## config.mk

```make
export PLATFORM = asap7
export DESIGN_NAME = fetch_unit
export DESIGN_NICKNAME = d
export VERILOG_FILES = /design/src/rtl/fetch_unit.sv
export SDC_FILE = /design/constraint.sdc
export NUM_CORES = 1
export LEC_CHECK = 0
export CAP_MARGIN = 30
export CORE_AREA = 0.5 0.5 9.6 9.8
export CORNER = BC
export CTS_CLUSTER_DIAMETER = 50
export CTS_CLUSTER_SIZE = 24
export DETAILED_ROUTE_END_ITERATION = 16
export DIE_AREA = 0 0 10.1 10.3
export DONT_BUFFER_PORTS = 1
export PLACE_DENSITY = 0.71
export SYNTH_ARGS = -nofsm -noshare
export SYNTH_HDL_FRONTEND = slang
export SYNTH_SLANG_ARGS = --single-unit
```

## constraint.sdc

```tcl
# times in ps, capacitances in fF
create_clock -name CLK -period 250 [get_ports CLK]
set_input_delay 0 -clock CLK [delete_from_list [all_inputs] [get_ports CLK]]
set_output_delay 0 -clock CLK [all_outputs]
set_load 0.5 [all_outputs]
```

## src/rtl/fetch_unit.sv

```systemverilog
// fetch_unit: instruction fetch stage in front of the control unit.
// Holds the 16-bit PC, drives the ROM address, latches opcode (IR) and
// operand (D), and applies PL/PH jumps with a one-instruction delay slot.
// A ROM-ready input (ROM_VALID) stalls fetch. A jump that executes during a
// stall is remembered in TGT and applied when the delay slot is fetched.
//
// Optional build macro: FETCH_STEP_EN
//   defined   -> extra STEP input, a fetch is accepted only when ROM_VALID & STEP
//   undefined -> no STEP port, a fetch is accepted whenever ROM_VALID
//
// Handshake: ROM_VALID is a ready/valid pair on the ROM side. ROM_ADDR is the
// request and is held stable while ROM_VALID is low. The word on ROM_DATA is
// consumed on the rising edge where the accept condition is high, and never
// on any other edge.
//
// The PEND output shows the FSM state: 0 = RUN, 1 = PENDING.
module fetch_unit #(
    parameter logic [15:0] RESET_PC = 16'h0000,
    parameter logic [7:0]  NOP_OP   = 8'h02
) (
    input  logic        CLK,
    input  logic        RST,
    input  logic        PL,
    input  logic        PH,
    input  logic [7:0]  BUS,
    input  logic [7:0]  Y,
    output logic [15:0] ROM_ADDR,
    input  logic [15:0] ROM_DATA,
    input  logic        ROM_VALID,
`ifdef FETCH_STEP_EN
    input  logic        STEP,
`endif
    output logic [7:0]  IR,
    output logic [7:0]  D,
    output logic        EXEC,
    output logic        PEND
);

    typedef enum logic {
        S_RUN     = 1'b0,
        S_PENDING = 1'b1
    } state_t;

    state_t      r_state;
    state_t      w_next_state;

    logic [15:0] r_pc;
    logic [15:0] r_tgt;
    logic [7:0]  r_ir;
    logic [7:0]  r_d;
    logic        r_exec;

    logic        w_accept;
    logic        w_redirect;
    logic [15:0] w_target;
    logic        w_use_tgt;
    logic [15:0] w_pc_next;

    // Accept condition: ROM word present (and STEP pulse, when stepping is built in)
`ifdef FETCH_STEP_EN
    assign w_accept = ROM_VALID & STEP;
`else
    assign w_accept = ROM_VALID;
`endif

    // Jumps are honoured only while a real instruction is executing.
    // The near page comes from the current PC, which is the delay-slot address.
    assign w_redirect = r_exec & (PL | PH);
    assign w_target   = {(PH ? Y : r_pc[15:8]), BUS};

    // FSM state register
    always_ff @(posedge CLK) begin
        if (RST) begin
            r_state <= S_RUN;
        end else begin
            r_state <= w_next_state;
        end
    end

    // FSM next-state: enter PENDING on a stalled jump, leave on the next accept
    always_comb begin
        w_next_state = r_state;
        case (r_state)
            S_RUN: begin
                if (w_redirect && !w_accept) begin
                    w_next_state = S_PENDING;
                end
            end
            S_PENDING: begin
                if (w_accept) begin
                    w_next_state = S_RUN;
                end
            end
            default: w_next_state = S_RUN;
        endcase
    end

    // FSM outputs: state flag and whether the stored target feeds the PC
    always_comb begin
        PEND      = 1'b0;
        w_use_tgt = 1'b0;
        if (r_state == S_PENDING) begin
            PEND      = 1'b1;
            w_use_tgt = 1'b1;
        end
    end

    // Next PC on an accepted fetch: the live jump wins, then the stored target,
    // otherwise sequential. 0xFFFF wraps to 0x0000 naturally.
    always_comb begin
        w_pc_next = r_pc + 16'd1;
        if (w_redirect) begin
            w_pc_next = w_target;
        end else if (w_use_tgt) begin
            w_pc_next = r_tgt;
        end
    end

    // Datapath registers: PC, stored target, IR/D and the EXEC flag
    always_ff @(posedge CLK) begin
        if (RST) begin
            r_pc   <= RESET_PC;
            r_tgt  <= 16'h0000;
            r_ir   <= NOP_OP;
            r_d    <= 8'h00;
            r_exec <= 1'b0;
        end else if (w_accept) begin
            r_pc   <= w_pc_next;
            r_ir   <= ROM_DATA[7:0];
            r_d    <= ROM_DATA[15:8];
            r_exec <= 1'b1;
        end else begin
            // Bubble: IR/D hold but are not executed again.
            r_exec <= 1'b0;
            if (w_redirect) begin
                r_tgt <= w_target;
            end
        end
    end

    assign ROM_ADDR = r_pc;
    assign IR       = r_ir;
    assign D        = r_d;
    assign EXEC     = r_exec;

endmodule

```

### Yosys cells after proc, flatten, opt, wreduce, memory -nomap -nowiden

Cells that the tools add are included.

* input bits: 37
* bits in writable memories: 0
* output and inout bits: 34
* latch bits: 0
* memory bits (read-only): 0
* memories: 0
* register bits: 50

* divide/modulo/power cells: 0
* add/sub/neg operators: 1
* order comparisons: 0
* reduce and logical (&&, ||, !) cells: 3
* eq/ne operators: 0
* $mul: 0
* bitwise gates (word level): 4
* shifts and indexed selects: 0
* multiplexer cells: 8

Operator list (number)
* 16-bit 2-to-1 mux: 2
* 16-bit by 1-bit adder with 16-bit output (second input constant): 1
* 8-bit 2-to-1 mux: 1
* 1-bit 2-to-1 mux: 4
* 1-bit inverter: 2
* 1-bit case mux with 2 select lines: 1
* 2-bit AND reduction: 1
* 1-bit bitwise AND: 1
* 1-bit logical AND: 1
* 1-bit logical NOT: 1
* 1-bit bitwise OR: 1

### Logic depth before layout (Yosys ltp)

Gate-level depths: netlist of the first run.

* depth after elaboration: 5
* depth in mapped cells: 7
* gate-level depth less buffers: 5

### Least setup slack after synthesis of the first run

No wires, ideal clock.

* path type: register to register
* start point: register r_pc[2] (netlist: ROM_ADDR[2])
* end point: register r_pc[13] (netlist: ROM_ADDR[13])
* path buffers: 1
* required time: 242.7 ps
* setup slack: 41.4 ps
* arrival time: 201.3 ps
* cell stages (with the launch flop): 7
* path through: DFFHQNx1 -> OR5x1 -> BUFx3 -> OR3x1 -> OR3x1 -> OR5x1 -> AND5x1

* word-level cells in the longest chain between the ends: 3

Ends and longest elaborated chain
* start: declaration: line 47 `logic [15:0] r_pc;`
* start signal: assignment: line 128 `r_pc <= w_pc_next;`
* 16-bit by 1-bit adder with 16-bit output: line 111 `w_pc_next = r_pc + 16'd1;`
* 16-bit 2-to-1 mux: line 114 `end else if (w_use_tgt) begin`
* 16-bit 2-to-1 mux: line 112 `if (w_redirect) begin`

Every way passes these cells.
A chain may end at the register's enable or synchronous reset.

### Worst setup path in the final report of the first run

Same ends and word-level chain as after synthesis.

==> results of run 1 <==
==> sequential cells by signal, summed over array words and instances, names as in the netlist <==
| register | flops |
|---|---|
| D | 8 |
| EXEC | 1 |
| r_tgt | 16 |
| IR | 8 |
| r_state | 1 |
| ROM_ADDR | 16 |
==> cells in the final DEF, fill, tap and decap left out <==
master      n
AND2x2      9
AND3x1      4
AND4x1      2
AND5x1      1
AO21x1     14
AO221x1     5
AO32x1      1
AOI211x1    1
AOI21x1     3
AOI221x1    1
AOI22x1     1
BUFx2     129
BUFx24      1
BUFx3       6
BUFx6f      2
DFFHQNx1   50
INVx1      42
NAND2x1    46
NOR2x1      9
NOR3x1      2
OA211x2    42
OA21x2     18
OAI21x1     9
OR2x2       3
OR3x1      15
OR4x1       5
OR5x1       4
XNOR2x2     8
XOR2x2      1
==> cell type report <==
type,count,area (µm²),share of cell area
clock buffer,7,0.8748,0.01737
inverter,42,1.837,0.03647
multi-input combinational,204,21.32,0.4232
sequential,50,14.58,0.2894
tap,68,1.983,0.03936
timing repair buffer,131,9.783,0.1942
==> how the worst min path moves through the flow <==
stage	start	to	slack, ps	cells past startpoint
2_1_floorplan	ROM_DATA[8]	D[0]$_SDFFE_PP0P_	11	1
6_report	Y[3]	r_tgt[11]$_SDFFE_PP0P_	3	5
3_3_place_gp	RST	ROM_ADDR[6]$_SDFFE_PP0P_	-2	1
5_1_grt	PH	ROM_ADDR[5]$_SDFFE_PP0P_	0.7	3
4_1_cts	ROM_DATA[13]	D[5]$_SDFFE_PP0P_	-14	3
3_5_place_dp	RST	ROM_ADDR[6]$_SDFFE_PP0P_	-2	1
==> where the power goes <==
part | leakage [nW] | total (mW) | switching, mW | internal [mW]
Sequential | 8.07 | 0.342 | 0.0201 | 0.322
Clock | 0.718 | 0.183 | 0.0970 | 0.0857
Combinational | 21.6 | 0.160 | 0.0659 | 0.0936
Total | 30.4 | 0.684 | 0.183 | 0.501
==> repair_timing <==
item / in CTS / in global routing
hold buffers: 101 / 22
setup buffers: 0 / 0
endpoints found under the setup margin: 0 / 0
resized for setup: 0 / 0
hold endpoints to repair: 49 / 12
==> cells by family after synthesis <==
group / share of synthesized area
AOI/OAI and AO/OA: 0.2682
xor gates and xnor gates: 0.03608
buffers and inverters: 0.1028
DFF: 0.3644
and+or+nand+nor: 0.2285
==> critical path: stages (launching register included) <==
cell and delay (ps):
DFFHQNx1 54, OR5x1 53, OR3x1 33, OR3x1 28
OR5x1 33, AND5x1 19
==> per-stage QoR <==
step	setup slack [ps]	cell area, µm²
after floorplan	41.37	40.01
after global placement	32.36	40.53
after detailed placement	29.99	40.53
after CTS	28.43	48.77
after global routing	21.51	50.37
final	28.05	50.37
==> metal layers <==
metal  routed length, µm  track usage  vias up  share of wire
M4                    88      0.03110       40           0.10
M7                     0            0        -              0
M2                   311       0.2167     1730           0.37
M5                    29      0.03176        0          0.034
M1                     -            -     1323              -
M3                   412       0.1974      194           0.49
M6                     0            0        0              0
==> flow_metrics.env, run 1 <==
export IMPL_status="finished clean"
export IMPL_crit_type="flip-flop to flip-flop"
export IMPL_r2r_start="ROM_ADDR[2]$_SDFFE_PP0P_"
export IMPL_synth_common_cells="DFFHQNx1, NAND2x1, INVx1, OA211x2, BUFx2"
export IMPL_area_growth_pct=25.91
export IMPL_io_buffers=0
export IMPL_grt_max_degree=45
export IMPL_synth_cell_types=28
export IMPL_nets=471
export IMPL_ys_seq_area_frac=0.3644
export IMPL_slew_headroom=0.7062
export IMPL_power_uw=684.2
export IMPL_syn_area_um2=40.01
export IMPL_rr_endpoint="ROM_ADDR[13]$_SDFFE_PP0P_"
export IMPL_post_drt_via_cell_ratio=6.548
export IMPL_finalCriticalPeriod_ps=222.0
export IMPL_fin_skew_ps=4.458
export IMPL_route_detailed_drc=0
export IMPL_die_w_um=10.10
export IMPL_vias=3287
export IMPL_synthTopCellsByArea="DFFHQNx1, OA211x2, NAND2x1"
export IMPL_die_y_um=10.30
export IMPL_slew_viol_final=0
export IMPL_instances_no_fill=502
export IMPL_yosysWarnings=1
export IMPL_finalHoldWorstSlack_ps=3.003
export IMPL_clock_path_buffers=2
export IMPL_hold_violations=0
export IMPL_netlist_instances=326
export IMPL_drtIter0Drc=99
export IMPL_numCtsBuffers=5
export IMPL_endpoint="ROM_ADDR[13]$_SDFFE_PP0P_"
export IMPL_clkTransAtPathRegs_ps=33
export IMPL_rows=34
export IMPL_start_util=0.4833
export IMPL_layout_drive_gt1_share=0.5046
export IMPL_synth_seq_cells=50
export IMPL_synth_fp_nets=363
export IMPL_dp_cells=372
export IMPL_diodes=0
export IMPL_required_ps=292
export IMPL_final_antenna_net_count=0
export IMPL_synth_top_area_share=0.3644
export IMPL_grtUsageTotal=0.09788
export IMPL_critPathLaunchType="flip-flop"
export IMPL_io_pins=71
export IMPL_synthArstFlopShare=0
export IMPL_grt_overflow=0
export IMPL_gp_congestion=0.5304
export IMPL_clock_sinks=50
export IMPL_postLayoutCoreUtil=0.6085
export IMPL_routed_wl_um=841
export IMPL_cts_root_buffer="BUFx2"
export IMPL_period_share=0.8878
export IMPL_synthMostInstantiatedCell="DFFHQNx1"
export IMPL_path_max_fanout=8
export IMPL_cts_tree="done"
export IMPL_syn_avg_cell_area_um2=0.1227
export IMPL_grt_pass1_vias=2997
export IMPL_peakVddDrop_v=0.004185
export IMPL_wire_per_inst_um=1.675
export IMPL_maxCapViolations=0
export IMPL_fmax_mhz=4506
export IMPL_finalSetupViolations=0
export IMPL_tns_ps=0
export IMPL_cp_end_kind="flip-flop"
export IMPL_die_area_um2=104.0
export IMPL_grt_pass1_wl_um=1309
export IMPL_p_per_area_nw_per_um2=13580
export IMPL_critPathLaunch="ROM_ADDR[2]$_SDFFE_PP0P_"
export IMPL_hpwl_um=511.1
export IMPL_first_pass_iters=4
export IMPL_ff2ff_path_depth=5
export IMPL_synth_top_cell_by_area="DFFHQNx1"
export IMPL_ctsHtreeMaxLevel=2
export IMPL_rrSetupSlack_ps=28
export IMPL_grt_setup_unrepaired="no"
export IMPL_clock_latency_ps=42
export IMPL_synth_ff_type="DFFHQNx1"
export IMPL_p_leak_nw=30.37
export IMPL_fp_coreArea_um2=82.79
export IMPL_fill_cells=414
export IMPL_worst_pin_slew_ps=94.00
export IMPL_hold_class="primary input to flip-flop"
export IMPL_critPathArrivalTime_ps=264
Note: power is estimated with default switching activity, not from simulation.
==> run 2, diff against run 1 <==
==> config.mk (replaced) <==
export PLATFORM = asap7
export DESIGN_NAME = fetch_unit
export DESIGN_NICKNAME = d
export VERILOG_FILES = /design/src/rtl/fetch_unit.sv
export SDC_FILE = /design/constraint.sdc
export NUM_CORES = 1
export LEC_CHECK = 0
export ABC_AREA = 1
export CAP_MARGIN = 30
export CELL_PAD_IN_SITES_DETAIL_PLACEMENT = 1
export CELL_PAD_IN_SITES_GLOBAL_PLACEMENT = 2
export CORE_AREA = 0.5 0.5 10.8 11
export CORNER = BC
export CTS_CLUSTER_DIAMETER = 50
export CTS_CLUSTER_SIZE = 24
export DETAILED_ROUTE_END_ITERATION = 16
export DIE_AREA = 0 0 11.3 11.5
export DONT_BUFFER_PORTS = 1
export PLACE_DENSITY = 0.85
export SYNTH_ARGS = -nofsm -noshare
export SYNTH_HDL_FRONTEND = slang
export SYNTH_SLANG_ARGS = --single-unit
==> flow_metrics.env, run 2 <==
export IMPL_slowest_stage="DFFHQNx1"
export IMPL_synthAdderAreaFrac=0
export IMPL_grt_pass1_wl_um=1592
export IMPL_slew_viol_final=0
export IMPL_cts_root_buffer="BUFx2"
export IMPL_hold_violations=0
export IMPL_cts_tree="done"
export IMPL_final_common_cell="BUFx2"
export IMPL_yosysWarnings=1
export IMPL_syn_avg_cell_area_um2=0.1208
export IMPL_routed_wl_um=1042
export IMPL_cp_end_kind="flip-flop"
export IMPL_post_drt_via_cell_ratio=6.119
export IMPL_grt_pass1_vias=3337
export IMPL_synth_ff_type="DFFHQNx1"
export IMPL_p_leak_nw=30.54
export IMPL_clock_sinks=50
export IMPL_drtIter0Drc=23
export IMPL_rows=38
export IMPL_tns_ps=0
export IMPL_synthTopCellsByArea="DFFHQNx1, OA21x2, NAND2x1"
export IMPL_die_y_um=11.50
export IMPL_instances_no_fill=546
export IMPL_grtUsageTotal=0.09562
export IMPL_die_area_um2=130.0
export IMPL_layout_drive_gt1_share=0.4745
export IMPL_worst_pin_slew_ps=99.15
export IMPL_syn_area_um2=40.46
export IMPL_slew_headroom=0.6901
export IMPL_cts_resized=0
export IMPL_register_area_um2=14.58
export IMPL_hpwl_um=610.7
export IMPL_synth_compound_area_share=0.3470
export IMPL_fin_skew_ps=5.078
export IMPL_cts_setup_buffers=0
export IMPL_switchingPower_uw=198.9
export IMPL_p_clk_frac=0.305
export IMPL_required_ps=287
export IMPL_vias=3341
export IMPL_path_cells="NOR2x2 > NAND2x1 > NOR2x1 > NAND2x1 > INVx1 > OAI21x1 > NAND2x1 > AOI21x1 > BUFx2"
export IMPL_synth_comb_area_leader="compound AO/OA/AOI/OAI gates"
export IMPL_synth_top_area_share=0.3604
export IMPL_synth_top_cell_by_area="DFFHQNx1"
export IMPL_synthMostInstantiatedCell="INVx1"
export IMPL_layout_common_cells="BUFx2, INVx1, DFFHQNx1, OA21x2, NAND2x1"
export IMPL_final_antenna_net_count=0
export IMPL_synthArstFlopShare=0
export IMPL_status="finished clean"
export IMPL_fmax_mhz=4961
export IMPL_gp_congestion=0.5352
export IMPL_critPathArrivalTime_ps=238
export IMPL_finalCriticalPeriod_ps=201.6
export IMPL_yosys_area_share_xor_xnor=0.02775
export IMPL_io_pins=71
export IMPL_synthSimpleGateAreaFrac=0.1622
export IMPL_p_int_uw=532.9
export IMPL_ys_seq_area_frac=0.3604
export IMPL_critPathLaunchType="flip-flop"
export IMPL_max_stage_delay_ps=61
export IMPL_pre_cts_slack_ps=61.88
export IMPL_combPwrFrac=0.229
export IMPL_finalWorstSetupSlack_ps=48.44
export IMPL_clkTransAtPathRegs_ps=36
export IMPL_first_pass_iters=3
export IMPL_area_growth_pct=30.81
export IMPL_nets=506
export IMPL_crit_type="flip-flop to flip-flop"
export IMPL_fp_coreArea_um2=105.3
export IMPL_clock_latency_ps=44
export IMPL_hold_class="primary input to flip-flop"
export IMPL_start_util=0.3843
export IMPL_multi_input_area_um2=21.72
export IMPL_grt_max_degree=23
export IMPL_peakVddDrop_v=0.003850
export IMPL_synth_cell_types=23
export IMPL_netlist_instances=335
export IMPL_diodes=0
export IMPL_p_per_area_nw_per_um2=13830
export IMPL_synth_common_cells="INVx1, DFFHQNx1, OA21x2"
export IMPL_swShare=0.2718
export IMPL_cts_hold_buf=102
export IMPL_fill_cells=765
export IMPL_grt_overflow=0
export IMPL_grt_setup_unrepaired="no"
export IMPL_io_buffers=0
export IMPL_ctsHtreeMaxLevel=2
export IMPL_numCtsBuffers=5
export IMPL_die_w_um=11.30
export IMPL_clock_path_buffers=2
export IMPL_wire_per_inst_um=1.908
export IMPL_dp_cells=393
export IMPL_cp_common_cell="NAND2x1"
export IMPL_route_detailed_drc=0
export IMPL_synth_fp_nets=372
export IMPL_finalSetupViolations=0
export IMPL_maxCapViolations=0
export IMPL_postLayoutCoreUtil=0.5028
export IMPL_synth_seq_cells=50
export IMPL_path_max_fanout=5
export IMPL_seqPwrFrac=0.465
export IMPL_period_share=0.8062
[run 2: power by group through the flow]
stage | Sequential [mW] | Clock (mW) | Combinational [mW]
2_1_floorplan | 0.346 | 0 | 0.111
3_5_place_dp | 0.351 | 0 | 0.108
4_1_cts | 0.340 | 0.224 | 0.151
5_1_grt | 0.342 | 0.233 | 0.177
3_3_place_gp | 0.351 | 0 | 0.107
6_report | 0.340 | 0.223 | 0.168
[run 2: layout make-up]
class,instances,share of cell area
multi-input combinational,209,0.4105
sequential,50,0.2755
timing repair buffer,148,0.2047
inverter,55,0.04573
tap,76,0.04187
clock buffer,8,0.02176
[run 2: through the flow]
step | area (µm²) | hold WS [ps] | power [mW]
6_report | 52.93 | 0.5621 | 0.7318
5_1_grt | 52.93 | 0.5412 | 0.7517
4_1_cts | 49.79 | -23.96 | 0.7158
3_5_place_dp | 41.20 | 2.094 | 0.4588
3_3_place_gp | 41.20 | 1.584 | 0.4575
2_1_floorplan | 40.46 | 1.024 | 0.4573
[run 2: metal layers]
metal / vias to the layer above / global-route usage / wire [µm]
M5: 0 / 0.01710 / 17
M2: 1814 / 0.2040 / 401
M3: 139 / 0.2043 / 531
M4: 27 / 0.03858 / 92
M6: 0 / 0 / 0
M1: 1361 / - / -
M7: - / 0 / 0
[run 2: kinds of logic (layout without fill, tap and decap cells)]
| family | after synthesis | count (layout) |
|---|---|---|
| AOI/OAI and AO/OA | 130 | 130 |
| buffers and inverters | 76 | 211 |
| and+or+nand+nor | 72 | 72 |
| DFF | 50 | 50 |
| xor gates and xnor gates | 7 | 7 |
[run 2: final timing paths]
check	start	to	slack [ps]	cells after the start
worst max-delay path	ROM_ADDR[0]$_SDFFE_PP0P_	ROM_ADDR[11]$_SDFFE_PP0P_	48	9
worst min-delay path	Y[3]	r_tgt[11]$_SDFFE_PP0P_	0.6	5
worst max register to register	ROM_ADDR[0]$_SDFFE_PP0P_	ROM_ADDR[11]$_SDFFE_PP0P_	48	9
worst min register to register	r_tgt[5]$_SDFFE_PP0P_	r_tgt[5]$_SDFFE_PP0P_	49	2
[run 2: critical path, delay by kind of cell, from the launching register on]
kind	cells	cell delay [ps]
buffers and inverters	2	23
AND/OR/NAND/NOR	5	91
flip-flops	1	61
AO/OA/AOI/OAI	2	19
